$ cat src/rtl/mux_sel_arbiter_pkg.sv
// Shared types and constants for the mux select arbiter slice.
package mux_sel_pkg;

  localparam int unsigned N_CH  = 16;
  localparam int unsigned SEL_W = 4;

  typedef logic [SEL_W-1:0] ch_idx_t;

  typedef enum logic {
    IDLE  = 1'b0,
    GRANT = 1'b1
  } arb_state_t;

  // One-hot decode of a channel index.
  function automatic logic [N_CH-1:0] onehot(input ch_idx_t idx);
    logic [N_CH-1:0] v;
    v      = '0;
    v[idx] = 1'b1;
    return v;
  endfunction

endpackage

$ cat src/rtl/mux_sel_arbiter_if.sv
// Request/select/aligned-output bundle between the arbiter and its users.
interface mux_sel_arbiter_if;
  import mux_sel_pkg::*;

  logic [N_CH-1:0] req;
  logic            sel_ready;
  ch_idx_t         sel;
  logic            sel_valid;
  logic [N_CH-1:0] grant;
  logic            y_valid;
  ch_idx_t         y_ch;

  // Arbiter side.
  modport master (
    input  req, sel_ready,
    output sel, sel_valid, grant, y_valid, y_ch
  );

  // Requesters / consumer side.
  modport slave (
    output req, sel_ready,
    input  sel, sel_valid, grant, y_valid, y_ch
  );

endinterface

$ cat src/rtl/mux_sel_arbiter_rr_pick.sv
// Rotating-priority encoder: first set request at or above start, wrapping.
module rr_pick
  import mux_sel_pkg::*;
(
  input  logic [N_CH-1:0] req,
  input  ch_idx_t         start,
  output logic            found,
  output ch_idx_t         idx
);

  ch_idx_t cand;

  // Walk the channels from start upward; the first hit wins.
  always_comb begin
    found = 1'b0;
    idx   = start;
    cand  = start;
    for (int unsigned i = 0; i < N_CH; i++) begin
      cand = start + ch_idx_t'(i);
      if (!found && req[cand]) begin
        found = 1'b1;
        idx   = cand;
      end
    end
  end

endmodule

$ cat src/rtl/mux_sel_arbiter.sv
// Round-robin select generator for the 16:1 registered output mux, with
// per-tenure beat limit and y_valid/y_ch aligned to the mux output register.
module mux_sel_arbiter
  import mux_sel_pkg::*;
#(
  parameter int unsigned MAX_BEATS = 4
) (
  input logic              clk,
  input logic              rst,
  mux_sel_arbiter_if.master bus
);

  localparam logic [7:0] LAST_BEAT = 8'(MAX_BEATS - 1);

  arb_state_t state_q, state_d;
  ch_idx_t    sel_q, sel_d;
  ch_idx_t    last_q, last_d;
  logic [7:0] beat_q, beat_d;

  ch_idx_t    start;
  ch_idx_t    pick;
  logic       found;
  logic       sel_valid;
  logic       accept;
  logic       tenure_end;

  logic       y_valid_q;
  ch_idx_t    y_ch_q;

  // In GRANT the search starts just past the owner, making it lowest priority.
  assign start = (state_q == GRANT) ? sel_q + ch_idx_t'(1) : last_q + ch_idx_t'(1);

  rr_pick u_pick (
    .req   (bus.req),
    .start (start),
    .found (found),
    .idx   (pick)
  );

  assign sel_valid  = (state_q == GRANT) && bus.req[sel_q];
  assign accept     = sel_valid && bus.sel_ready;
  assign tenure_end = (state_q == GRANT) &&
                      (!bus.req[sel_q] || (accept && (beat_q == LAST_BEAT)));

  // Next-state: grant on any request, re-arbitrate in the same edge a tenure ends.
  always_comb begin
    state_d = state_q;
    sel_d   = sel_q;
    last_d  = last_q;
    beat_d  = beat_q;
    case (state_q)
      IDLE: begin
        if (found) begin
          state_d = GRANT;
          sel_d   = pick;
          beat_d  = '0;
        end
      end
      GRANT: begin
        if (tenure_end) begin
          last_d = sel_q;
          if (found) begin
            sel_d  = pick;
            beat_d = '0;
          end else begin
            state_d = IDLE;
          end
        end else if (accept) begin
          beat_d = beat_q + 8'd1;
        end
      end
      default: state_d = IDLE;
    endcase
  end

  // Arbiter state register; last resets to 15 so the first search begins at 0.
  always_ff @(posedge clk) begin
    if (rst) begin
      state_q <= IDLE;
      sel_q   <= '0;
      last_q  <= '1;
      beat_q  <= '0;
    end else begin
      state_q <= state_d;
      sel_q   <= sel_d;
      last_q  <= last_d;
      beat_q  <= beat_d;
    end
  end

  // Track accepted beats one cycle later to line up with the mux output register.
  always_ff @(posedge clk) begin
    if (rst) begin
      y_valid_q <= 1'b0;
      y_ch_q    <= '0;
    end else begin
      y_valid_q <= accept;
      if (accept) begin
        y_ch_q <= sel_q;
      end
    end
  end

  assign bus.sel       = sel_q;
  assign bus.sel_valid = sel_valid;
  assign bus.grant     = (state_q == GRANT) ? onehot(sel_q) : '0;
  assign bus.y_valid   = y_valid_q;
  assign bus.y_ch      = y_ch_q;

endmodule
$ cat src/flat_wrapper.sv
// flat-port wrapper written by rule: the top's interface ports become plain ports
module mux_sel_arbiter_flat import mux_sel_pkg::*;
#(
  parameter int unsigned MAX_BEATS = 4
)
  (clk, rst, bus_req, bus_sel_ready, bus_sel, bus_sel_valid, bus_grant, bus_y_valid, bus_y_ch);
  mux_sel_arbiter_if bus_i ();
  input logic clk;
  input logic rst;
  input wire logic [$bits(bus_i.req)-1:0] bus_req;
  input wire logic [$bits(bus_i.sel_ready)-1:0] bus_sel_ready;
  output wire logic [$bits(bus_i.sel)-1:0] bus_sel;
  output wire logic [$bits(bus_i.sel_valid)-1:0] bus_sel_valid;
  output wire logic [$bits(bus_i.grant)-1:0] bus_grant;
  output wire logic [$bits(bus_i.y_valid)-1:0] bus_y_valid;
  output wire logic [$bits(bus_i.y_ch)-1:0] bus_y_ch;
  assign bus_i.req = bus_req;
  assign bus_i.sel_ready = bus_sel_ready;
  assign bus_sel = bus_i.sel;
  assign bus_sel_valid = bus_i.sel_valid;
  assign bus_grant = bus_i.grant;
  assign bus_y_valid = bus_i.y_valid;
  assign bus_y_ch = bus_i.y_ch;
  mux_sel_arbiter #(.MAX_BEATS(MAX_BEATS)) u_core (.clk(clk), .rst(rst), .bus(bus_i));
endmodule
$ cat config.mk
export PLATFORM = ihp-sg13g2
export DESIGN_NAME = mux_sel_arbiter_flat
export DESIGN_NICKNAME = d
export VERILOG_FILES = /design/src/rtl/mux_sel_arbiter_pkg.sv /design/src/rtl/mux_sel_arbiter_if.sv /design/src/rtl/mux_sel_arbiter_rr_pick.sv /design/src/rtl/mux_sel_arbiter.sv /design/src/flat_wrapper.sv
export SDC_FILE = /design/constraint.sdc
export NUM_CORES = 1
export LEC_CHECK = 0
export ABC_AREA = 1
export ABC_CLOCK_PERIOD_IN_PS = 8980
export BUFFER_PORTS_ARGS = -buffer_cell sg13g2_buf_2
export CORE_ASPECT_RATIO = 0.5
export CORE_MARGIN = 20
export CORE_UTILIZATION = 65
export CTS_CLUSTER_DIAMETER = 50
export DETAILED_ROUTE_END_ITERATION = 8
export HOLD_SLACK_MARGIN = 0.15
export PLACE_DENSITY = 0.89
export SLEW_MARGIN = 20
export SYNTH_ARGS = -nofsm -noshare
export SYNTH_HDL_FRONTEND = slang
export SYNTH_HIERARCHICAL = 1
export SYNTH_SLANG_ARGS = --single-unit
$ cat constraint.sdc
create_clock -name clk -period 8.98 [get_ports clk]
set_clock_uncertainty 0.2 [all_clocks]
set_input_delay 0.898 -clock clk [delete_from_list [all_inputs] [get_ports clk]]
set_output_delay 0.898 -clock clk [all_outputs]
set_load 0.005 [all_outputs]
## After elaboration in Yosys (flattened, before gate mapping)

Index checks and enable logic that the tools add are counted.

- Register bits after elaboration: 22
- Bits of input ports: 19
- Logic and storage cells: 163

- $add $sub $neg: 18
- Order comparisons: 18
- Equality and inequality tests: 3
- Multiplexer cells: 79
- Bitwise gates (word level): 1
- Reduce and logical (&&, ||, !) cells: 38

Operators with widths:

| operator | count |
|---|---|
| $lt 4x5->1 const B | 17 |
| $mux 4 | 18 |
| $bmux 1 s4 | 17 |
| $mux 1 | 36 |
| $add 4x4->4 const B | 8 |
| $mux 8 | 3 |
| $logic_and 1x1->1 | 20 |
| $add 4x3->4 const B | 4 |
| $logic_not 1->1 | 16 |
| $mux 16 | 1 |
| $pmux 8 s2 | 1 |
| $add 4x1->4 const B | 3 |
| $add 4x2->4 const B | 2 |
| $add 8x1->8 const B | 1 |
| $eq 8x2->1 const B | 1 |
| $pmux 4 s2 | 1 |
| $demux 1 s4 | 1 |
| $ge 4x1->1 const B | 1 |
| $ne 3x3->1 const B | 1 |
| $ne 2x2->1 const B | 1 |
| $pmux 1 s2 | 1 |
| $reduce_and 2->1 | 1 |
| $logic_or 1x1->1 | 1 |
| $not 1->1 | 1 |

## Logic depth before layout (Yosys ltp)

Gate-level depths: netlist of run 1.

- Depth after elaboration: 53
- Mapped depth: 37
- Depth with buffers taken out: 35

## By module

Netlist of run 1, hierarchy kept.

By module, submodules not included:

| module | times used | cells each | area each (um2) | seq. area each (um2) |
|---|---|---|---|---|
| rr_pick | 1 | 320 | 2799.6 | 0.0 |
| mux_sel_arbiter | 1 | 206 | 2736.1 | 1077.8 |

## Worst setup path after synthesis of run 1

No wires, ideal clock.

- Path kind: flip-flop to flip-flop
- Start: reg u_core.sel_q[0] (netlist: u_core/bus.sel[0])
- End: reg u_core.sel_q[1] (netlist: u_core/bus.sel[1])
- Setup time: 0.124 ns
- Data arrival time: 2.774 ns
- Data required time: 8.656 ns
- Path slack: 5.882 ns
- Stages on the path, launching flop included: 30
- Path through: dfrbpq_1 > buf_8 > nand2_1 > inv_1 > a21oi_1 > nor2_1 > xor2_1 > buf_8 > xnor2_1 > nand3_1 > nand3_1 > nand2_2 > nor2_2 > nand3_1 > nor2_2 > nand2_2 > nor2b_2 > nand2_2 > nor2_2 > nand2_2 > nor2b_2 > and2_2 > nand2_2 > nor2b_2 > nand2b_2 > nand3_1 > a21oi_2 > xnor2_1 > o21ai_1 > a21oi_1

- Longest elaborated chain between the ends: 53
- Elaborated cells on any way between the ends: 122
- Classes of those cells: 16 x add/sub; 1 x eq/ne; 69 x mux; 36 x reduce/logical

Ends and longest elaborated chain:

| what | RTL line | RTL |
|---|---|---|
| from (decl) | mux_sel_arbiter.sv:16 | `ch_idx_t sel_q, sel_d;` |
| from (signal assigned) | mux_sel_arbiter.sv:85 | `sel_q <= sel_d;` |
| $add 4x1->4 * | mux_sel_arbiter.sv:31 | `assign start = (state_q == GRANT) ? sel_q + ch_idx_t'(1) : last_q + ch_idx_t'(1);` |
| $mux 4 * | mux_sel_arbiter.sv:31 |  |
| net u_core.start[0] | mux_sel_arbiter.sv:20 | `ch_idx_t start;` |
| branches (longest 47 deep; another with $add 4x1->4) | n/a |  |
| $mux 4 * | mux_sel_arbiter_rr_pick.sv:20 | `if (!found && req[cand]) begin` |
| net u_core.pick[1] | mux_sel_arbiter.sv:21 | `ch_idx_t pick;` |
| $mux 4 * | mux_sel_arbiter.sv:53, mux_sel_arbiter.sv:62 |  |
| $mux 4 | mux_sel_arbiter.sv:60 | `if (tenure_end) begin` |
| $pmux 4 s2 * | mux_sel_arbiter.sv:51 | `case (state_q)` |

Mark *: on every way through the listed nets, which the timed path passes. The select of a mux whose other input is x is not followed.
A chain may end at the register's enable or synchronous reset.

## Worst setup path after layout of run 1

- Start: reg u_core.state_q
- End: reg u_core.beat_q[7]

- Longest elaborated chain between the ends: 52
- Elaborated cells on any way between the ends: 104
- Classes of those cells: 15 x add/sub; 1 x eq/ne; 52 x mux; 1 x bitwise; 35 x reduce/logical

Ends and longest elaborated chain:

| what | RTL line | RTL |
|---|---|---|
| from (decl) | mux_sel_arbiter.sv:15 | `arb_state_t state_q, state_d;` |
| from (signal assigned) | mux_sel_arbiter.sv:84 | `state_q <= state_d;` |
| $mux 4 * | mux_sel_arbiter.sv:31 |  |
| net u_core.start[0] | mux_sel_arbiter.sv:20 |  |
| branches (longest 47 deep; another with $add 4x1->4) | n/a |  |
| $mux 1 * | mux_sel_arbiter_rr_pick.sv:20 |  |
| net u_core.found | mux_sel_arbiter.sv:22 | `logic found;` |
| $mux 8 * | n/a |  |
| $mux 8 | mux_sel_arbiter.sv:60 |  |
| $pmux 8 s2 * | mux_sel_arbiter.sv:51 |  |
| to (signal assigned) | mux_sel_arbiter.sv:87 | `beat_q <= beat_d;` |
| to (decl) | mux_sel_arbiter.sv:18 | `logic [7:0] beat_q, beat_d;` |

Marked as above.

==> results of run 1 <==
layer usage:
metal | up-vias | routed length [um]
Metal1 | 1860 | -
Metal2 | 1540 | 6230
Metal3 | 143 | 5530
Metal4 | 6 | 624
Metal5 | - | 41
flip-flops by register name, summed over array words and instances (netlist names):
| register | count |
|---|---|
| u_core/beat_q | 8 |
| u_core/bus.sel | 4 |
| u_core/bus.y_ch | 4 |
| u_core/bus.y_valid | 1 |
| u_core/last_q | 4 |
| u_core/state_q | 1 |
repair_timing:
item,in CTS,in global routing
gates resized for setup,0,0
hold endpoints to repair,7,0
setup endpoints to repair,0,0
hold buffers,7,0
setup buffers,0,0
critical path: stages (launching register included):
cell      delay [ns]
dfrbpq_1        0.23
inv_1           0.10
a21oi_1         0.17
xor2_1          0.42
buf_1           0.23
nand2_2         0.09
xnor2_1         0.32
nand3_1         0.18
nand3_1         0.11
nand2_2         0.09
nor2_2          0.08
nand3_1         0.17
nor2_2          0.10
nand2_2         0.08
nor2b_2         0.09
nand2_2         0.09
nor2_2          0.06
nand2_2         0.07
nor2b_2         0.08
and2_2          0.13
nand2_2         0.06
nor2b_2         0.08
nand2_1         0.14
nand2_2         0.09
buf_1           0.13
inv_1           0.05
nor3_1          0.09
metrics by stage:
step                area [um2]  instances  util (%)
global placement          5940        598      75.5
CTS                       6130        612      78.0
global route              6130        612      78.0
floorplan                 5690        547         -
detailed placement        5940        598      75.5
finish                    6130        612      78.0
path summary, 6_finish.rpt:
| path | from | end | slack, ns | cells after the start |
|---|---|---|---|---|
| min | u_core/bus.y_ch[0]$_SDFFE_PP0P_ | u_core/bus.y_ch[0]$_SDFFE_PP0P_ | 0.15 | 2 |
| max reg2reg | u_core/state_q$_SDFF_PP0_ | u_core/beat_q[7]$_SDFFE_PP0P_ | 5.13 | 26 |
| min reg2reg | u_core/bus.y_ch[0]$_SDFFE_PP0P_ | u_core/bus.y_ch[0]$_SDFFE_PP0P_ | 0.15 | 2 |
| max | u_core/state_q$_SDFF_PP0_ | u_core/beat_q[7]$_SDFFE_PP0P_ | 5.13 | 26 |
cells in the mapped netlist:
cell type  number  area [um2]
nand2_1       153        1110
nand3_1        62         562
a21oi_1        49         445
nor2_1         48         348
inv_1          46         250
o21ai_1        28         254
dfrbpq_1       22        1080
nand2_2        17         185
nor2_2         15         163
xnor2_1        12         174
nor2b_1         8        72.6
buf_8           7         165
nor3_1          7        63.5
inv_2           6        43.5
nand2b_1        6        54.4
nor2b_2         5        63.5
a21o_1          4        50.8
a21oi_2         3        43.5
and2_1          3        27.2
nand4_1         3        32.7
xor2_1          3        43.5
buf_16          2        90.7
buf_2           2        18.1
nand2b_2        2        29.0
nand3b_1        2        25.4
nor4_1          2        21.8
a22oi_1         1        10.8
and2_2          1        10.9
buf_1           1        7.26
buf_4           1        14.5
inv_8           1        18.1
mux2_1          1        18.1
nor4_2          1        21.8
or2_2           1        10.9
tiehi           1        7.26
cells by family (layout without fill, tap and decap cells):
| kind of cell | after synthesis | after routing |
|---|---|---|
| XOR/XNOR | 15 | 15 |
| buffers and inverters | 66 | 131 |
| other | 1 | 22 |
| AND/OR/NAND/NOR | 336 | 336 |
| multiplexers | 1 | 1 |
| AO/OA/AOI/OAI | 85 | 85 |
| flip-flops | 22 | 22 |
layout make-up:
type                       instances  area share [%]
tie                               22            2.60
sequential                        22            17.6
clock inverter                     2           0.177
timing repair buffer              71            10.7
clock buffer                       5            1.18
inverter                          53            5.09
multi-input combinational        437            62.6
==> impl_metrics.json, run 1 <==
{
  "final_max_slew_viol_count": 0,
  "synthDistinctLibCells": 35,
  "dieWidth_um": 171,
  "n_fill_cell": 395,
  "ant_nets": 0,
  "cts-buffers-inserted": 5,
  "clock_sinks": 22,
  "core_area_mm2": 0.00787,
  "use_metal2_pct": 24.3,
  "finalHoldViolations": 0,
  "maxSlewHeadroom_pct": 82.7,
  "worstMarginPinSlew_ns": 0.433,
  "die-area_mm2": 0.0179,
  "num_vias": 3549,
  "use_metal3_pct": 15.2,
  "drt-initial-drc-count": 264,
  "top_usage_layer": "Metal2",
  "grt_util_all_layers_pct": 9.61,
  "cts_tree": "done",
  "drt-total-wl_mm": 12.4,
  "syn_avg_cell_area_um2": 10.5,
  "fmax_ghz": 0.260,
  "final_nets": 631,
  "fin_crit_ns": 3.85,
  "tap_cells": 0,
  "synth-seq-area-share_pct": 19.5,
  "final_cell_mix": "nand2_1 (153), nand3_1 (62), a21oi_1 (49)",
  "cts-root-buf": "buf_4",
  "synth-xor-area-share_pct": 3.93,
  "start_util_pct": 70.4,
  "clock_latency_ns": 0.19,
  "cp_data_arrival_time_ns": 3.71,
  "cp_max_fo": 8,
  "grt_pass1_vias": 3439,
  "grt_setup_unrepaired": "false",
  "timing.final.ws_setup_ns": 5.13,
  "gr-total-overflow": 0,
  "drcViolationCount": 0,
  "syn_inst": 526,
  "status": "completed",
  "finalSetupTns_ns": 0,
  "layout-drive-gt1-share_pct": 16.5,
  "die_h_um": 105,
  "crit_type": "reg2reg",
  "timing.final.crit_share_pct": 42.9,
  "gp_congestion": 0.519,
  "vias_per_cell": 5.80,
  "io_pins": 45,
  "synth-compound-area-share_pct": 14.5,
  "antenna_found_initial": 0,
  "grt_use_metal4_pct": 0.0784,
  "critPathLaunchType": "flop",
  "worst_setup_path_end_kind": "flop",
  "synth.area.mux_share_pct": 0.328,
  "hp-class": "reg2reg",
  "grt_max_degree": 9,
  "preCtsSetupSlack_ns": 5.23,
  "first_pass_iters": 4,
  "synthSimpleGateAreaFrac_pct": 50.6,
  "htreeDepth": 2,
  "hold_ws_ns": 0.147,
  "layout_commonest_cell": "nand2_1",
  "clk_pin_slew_ns": 0.04,
  "ys.warnings.count": 5,
  "portBuffers": 44,
  "place_hpwl_mm": 10.4,
  "avgRoutedWirePerCell_um": 20.3,
  "finalSetupViolCount": 0,
  "antenna_cells": 0,
  "row_count": 16,
  "grt_first_pass_wirelength_mm": 20.5,
  "area_delta_synth_final_pct": 10.8,
  "max-cap-violations": 0,
  "seq_area_mm2": 0.00108,
  "netlist_area_mm2": 0.00554,
  "crit_required_ns": 8.84,
  "multi_input_area_mm2": 0.00384,
  "drv_fanout": 0,
  "ys_ff_latch": 22,
  "clk_path_buf_depth": 2,
  "synth_comb_area_leader": "simple AND/OR/NAND/NOR gates"
}
Power of run 1 is left out: the tool's default activity adds up to more than one toggle a clock period on the data nets, which glitch-free logic cannot reach.
==> inputs of run 2 (changes only) <==
Settings changed: ABC_CLOCK_PERIOD_IN_PS 8980 to 3400, CORE_UTILIZATION 65 to 55, PLACE_DENSITY 0.89 to 0.8.
Clock period 8.98 ns to 3.4 ns, I/O delays scaled along.
==> run 2 against run 1 <==
Critical path depth up 6. Cell area up 6.6%. Sequential cell count unchanged. Utilization shrank 10 points. Die area is 12% higher. Largest cell class unchanged. Via count is 5.8% higher. Hold slack improved by 0.00097 ns. Non-clock buffer count up 35.
==> impl_metrics.json, run 2 (same netlist as run 1, synthesis figures left out) <==
{
  "ant_nets": 0,
  "gr-total-overflow": 0,
  "cts-root-buf": "buf_8",
  "maxSlewHeadroom_pct": 88.0,
  "die-area_mm2": 0.0202,
  "cts_tree": "done",
  "regMostFlops": "u_core/beat_q",
  "path_buf_inv": 5,
  "metal3WireLength_mm": 5.46,
  "dp_cells": 611,
  "die_h_um": 111,
  "drt-initial-drc-count": 254,
  "timing.rr.start": "u_core/state_q$_SDFF_PP0_",
  "path_delay_family": "simple AND/OR/NAND/NOR gates",
  "cts-buffers-inserted": 5,
  "antenna_cells": 0,
  "hp-class": "reg2reg",
  "crit_required_ns": 3.22,
  "wl_metal4_um": 517,
  "critPathLaunchType": "flop",
  "portBuffers": 44,
  "grt_pass1_vias": 3575,
  "core_area_mm2": 0.00963,
  "finalSetupViolCount": 0,
  "gp_congestion": 0.489,
  "hold_depth": 2,
  "grt_first_pass_wirelength_mm": 20.6,
  "cp_data_arrival_time_ns": 3.02,
  "grt_util_all_layers_pct": 8.49,
  "timing.final.crit_share_pct": 94.1,
  "start_util_pct": 57.5,
  "worst_setup_path_end_kind": "flop",
  "drt-total-wl_mm": 12.9,
  "stdcell_count": 647,
  "wl_metal2_mm": 6.94,
  "place_hpwl_mm": 10.5,
  "avgRoutedWirePerCell_um": 20.0,
  "r2r_cells": 32,
  "status": "completed",
  "finalHoldViolations": 0,
  "dieWidth_um": 182,
  "max-cap-violations": 0,
  "fmax_ghz": 0.312,
  "tap_cells": 0,
  "final_cell_mix": "nand2_1 (150), nand3_1 (62), buf_2 (51)",
  "cp_max_fo": 5,
  "largest_reg_flops": 8,
  "antenna_found_initial": 0,
  "final_nets": 666,
  "clock_sinks": 22,
  "grt_max_degree": 9,
  "clk_pin_slew_ns": 0.03,
  "clk_path_buf_depth": 2,
  "reg2reg_to": "u_core/bus.sel[1]$_SDFFE_PP0P_",
  "clock_latency_ns": 0.14,
  "io_pins": 45,
  "max_stage_delay_ns": 0.20,
  "layout-drive-gt1-share_pct": 19.0,
  "cpMaxStageDelayCell": "dfrbpq_2",
  "vias_per_cell": 5.80,
  "row_count": 18,
  "post-route-util_pct": 67.9,
  "area_delta_synth_final_pct": 18.1,
  "min_from": "u_core/beat_q[3]$_SDFFE_PP0P_",
  "final_max_slew_viol_count": 0,
  "first_pass_iters": 5,
  "holdPathEnd": "u_core/beat_q[3]$_SDFFE_PP0P_",
  "top_layer_used": "Metal4",
  "drv_fanout": 0,
  "r2r_slack_ns": 0.20,
  "htreeDepth": 2,
  "worst_path_most_repeated_cell": "nand2_2",
  "drcViolationCount": 0,
  "num_vias": 3755,
  "fin_crit_ns": 3.20,
  "layout_commonest_cell": "nand2_1",
  "crit_type": "reg2reg",
  "worstMarginPinSlew_ns": 0.300
}
==> run 2: cell types whose count changed in the layout (fill, tap and decap cells not counted), sizes merged <==
| cell | change |
|---|---|
| dlygate4sd3 | +2 |
| buf | +33 |
==> run 2: worst reg2reg max path, delay by kind of cell, from the launching register on <==
kind                      cells  stage delay, ns
and+or+nand+nor              21            1.72
DFF                           1            0.20
AOI/OAI and AO/OA             4            0.34
xor gates and xnor gates      2            0.20
buffers and inverters         5            0.43
==> run 2: through the flow <==
| stage | cell area (um2) | worst slack, ns | hold WS (ns) | TNS (ns) |
|---|---|---|---|---|
| final | 6540 | 0.199 | 0.148 | 0 |
| after global routing | 6540 | -0.0715 | 0.169 | -0.571 |
| after CTS | 6330 | 0.0186 | 0.150 | 0 |
| after detailed placement | 6040 | -0.109 | 0.110 | -0.689 |
| after global placement | 6040 | 0.0499 | 0.108 | 0 |
| after floorplan | 5690 | 0.302 | 0.0892 | 0 |
==> run 2: cell type report <==
class	count	area [um2]
clock buffer	5	118
clock inverter	2	10.9
multi-input combinational	437	3890
tie	22	160
fill	549	3100
inverter	53	314
sequential	22	1080
timing repair buffer	106	965
==> run 2: worst max path at each step <==
stage,startpoint,endpoint,slack (ns),cells past startpoint
floorplan,u_core/bus.sel[0]$_SDFFE_PP0P_,u_core/bus.sel[1]$_SDFFE_PP0P_,0.30,29
global placement,u_core/state_q$_SDFF_PP0_,u_core/beat_q[3]$_SDFFE_PP0P_,0.05,27
detailed placement,u_core/state_q$_SDFF_PP0_,u_core/beat_q[4]$_SDFFE_PP0P_,-0.11,29
CTS,u_core/state_q$_SDFF_PP0_,u_core/beat_q[4]$_SDFFE_PP0P_,0.02,30
global route,u_core/state_q$_SDFF_PP0_,u_core/bus.sel[1]$_SDFFE_PP0P_,-0.07,32
finish,u_core/state_q$_SDFF_PP0_,u_core/bus.sel[1]$_SDFFE_PP0P_,0.20,32
==> run 2: layer usage <==
metal,GRT usage (%),vias to the layer above
Metal5,0,-
Metal4,0,0
Metal3,13.1,122
Metal2,22.1,1695
Metal1,-,1938
==> run 2: repair_timing <==
action / in CTS / in global routing
hold endpoints to repair: 9 / 0
setup endpoints to repair: 12 / 13
gates resized for setup: 2 / 19
hold buffers: 9 / 0
pin swaps: 1 / 11
setup buffers: 2 / 18
Power of run 2 is left out for the same reason.
==> inputs of run 3 (changes only) <==
Settings changed: GPL_TIMING_DRIVEN from default to 0.
==> run 3 against run 2 <==
Setup slack worse by 0.096 ns. Routed wire length rose by 6.1%. Via count increased by 0.16%. Register-to-register slack worse by 0.096 ns. Highest routed layer is now Metal5. Critical path type unchanged.
==> impl_metrics.json, run 3 (same netlist as run 1, synthesis figures left out) <==
{
  "avgRoutedWirePerCell_um": 20.5,
  "fmax_ghz": 0.303,
  "antenna_found_initial": 0,
  "portBuffers": 44,
  "critPathLaunchType": "flop",
  "place_hpwl_mm": 10.3,
  "drcViolationCount": 0,
  "crit_required_ns": 3.21,
  "dieWidth_um": 182,
  "stdcell_count": 669,
  "crit_type": "reg2reg",
  "max_stage_delay_ns": 0.19,
  "regMostFlops": "u_core/beat_q",
  "final_cell_mix": "nand2_1 (146), nand3_1 (62), buf_2 (57)",
  "worst_setup_path_end_kind": "flop",
  "antenna_cells": 0,
  "hold_depth": 2,
  "layout-drive-gt1-share_pct": 23.0,
  "die_h_um": 111,
  "tap_cells": 0,
  "largest_reg_flops": 8,
  "post-route-util_pct": 73.0,
  "r2r_slack_ns": 0.10,
  "row_count": 18,
  "ant_nets": 0,
  "dp_cells": 607,
  "n_fill_cell": 486,
  "final_max_slew_viol_count": 0,
  "finalHoldViolations": 0,
  "final_nets": 688,
  "gr-total-overflow": 0,
  "drv_fanout": 0,
  "clock_sinks": 22,
  "die-area_mm2": 0.0202,
  "drt-initial-drc-count": 305,
  "status": "completed",
  "path_delay_family": "simple AND/OR/NAND/NOR gates",
  "io_pins": 45,
  "cts-root-buf": "buf_8",
  "r2r_cells": 32,
  "maxSlewHeadroom_pct": 89.0,
  "path_buf_inv": 6,
  "worst_path_most_repeated_cell": "nand2_2",
  "cp_max_fo": 7,
  "cpMaxStageDelayCell": "dfrbpq_2",
  "grt_pass1_vias": 3480,
  "preCtsSetupSlack_ns": -0.846,
  "grt_max_degree": 9,
  "grt_setup_unrepaired": "true",
  "start_util_pct": 57.5,
  "num_vias": 3761,
  "finalSetupViolCount": 0,
  "holdPathEnd": "u_core/beat_q[7]$_SDFFE_PP0P_",
  "grt_util_all_layers_pct": 8.68,
  "max-cap-violations": 0,
  "reg2reg_to": "u_core/beat_q[1]$_SDFFE_PP0P_",
  "cts_tree": "done",
  "hp-class": "reg2reg",
  "worstMarginPinSlew_ns": 0.277,
  "timing.final.crit_share_pct": 96.9,
  "vias_per_cell": 5.62,
  "gp_congestion": 0.460,
  "first_pass_iters": 4,
  "core_area_mm2": 0.00963,
  "htreeDepth": 2,
  "grt_first_pass_wirelength_mm": 20.8,
  "fin_crit_ns": 3.30,
  "timing.final.ws_setup_ns": 0.104,
  "layout_commonest_cell": "nand2_1",
  "area_delta_synth_final_pct": 27.0,
  "min_from": "u_core/beat_q[7]$_SDFFE_PP0P_",
  "clk_pin_slew_ns": 0.03,
  "clk_path_buf_depth": 2,
  "timing.rr.start": "u_core/state_q$_SDFF_PP0_",
  "cp_data_arrival_time_ns": 3.10,
  "drt-total-wl_mm": 13.7,
  "cts-buffers-inserted": 5,
  "clock_latency_ns": 0.14
}
-- run 3: cell types whose count changed in the layout (fill, tap and decap cells not counted), moves of 2 or more --
cell,before,now
dfrbpq_1,21,19
buf_16,0,3
nand2_1,150,146
buf_2,51,57
nand2_2,20,24
buf_8,5,15
inv_1,47,42
buf_1,43,46
inv_2,7,11
dfrbpq_2,1,3
-- run 3: area by class of cell --
class | instances | area, um2 | area share, %
multi-input combinational | 437 | 3920 | 55.7
timing repair buffer | 118 | 1220 | 17.3
sequential | 22 | 1080 | 15.4
inverter | 53 | 327 | 4.65
buffer | 10 | 196 | 2.79
tie | 22 | 160 | 2.27
clock buffer | 5 | 118 | 1.68
clock inverter | 2 | 10.9 | 0.155
-- run 3: worst max path at each step --
stage	start	to	cells after the start
floorplan	u_core/bus.sel[0]$_SDFFE_PP0P_	u_core/bus.sel[1]$_SDFFE_PP0P_	29
global placement	u_core/bus.sel[0]$_SDFFE_PP0P_	u_core/beat_q[6]$_SDFFE_PP0P_	29
detailed placement	u_core/bus.sel[1]$_SDFFE_PP0P_	u_core/bus.sel[1]$_SDFFE_PP0P_	30
CTS	u_core/state_q$_SDFF_PP0_	u_core/beat_q[1]$_SDFFE_PP0P_	32
global route	u_core/state_q$_SDFF_PP0_	u_core/beat_q[6]$_SDFFE_PP0P_	32
finish	u_core/state_q$_SDFF_PP0_	u_core/beat_q[1]$_SDFFE_PP0P_	32
-- run 3: metrics by stage --
stage / TNS [ns] / hold WS (ns) / cell area (um2)
floorplan: 0 / 0.0892 / 5690
global placement: -3.40 / 0.107 / 6090
detailed placement: -10.22 / 0.110 / 6200
CTS: 0 / 0.152 / 6740
global route: -1.33 / 0.174 / 7030
finish: 0 / 0.145 / 7030
-- run 3: what timing repair did --
item / CTS / global route
setup buffers: 22 / 27
setup endpoints to repair: 13 / 13
resized for setup: 23 / 34
pin swaps: 10 / 24
hold endpoints to repair: 10 / 0
hold buffers: 10 / 0
-- run 3: worst reg2reg max path: cells and delay by family, from the launching register on --
| kind | cells | stage delay (ns) |
|---|---|---|
| buffers and inverters | 6 | 0.47 |
| and+or+nand+nor | 23 | 1.98 |
| xor gates and xnor gates | 1 | 0.19 |
| AOI/OAI and AO/OA | 2 | 0.12 |
| DFF | 1 | 0.19 |
-- run 3: layer usage --
layer   GRT usage, %  wire length [um]  share of wire [%]
Metal4             0               726                5.3
Metal2          23.1              7490                 55
Metal5             0                20               0.15
Metal3          13.0              5460                 40
Power of run 3 is left out for the same reason.
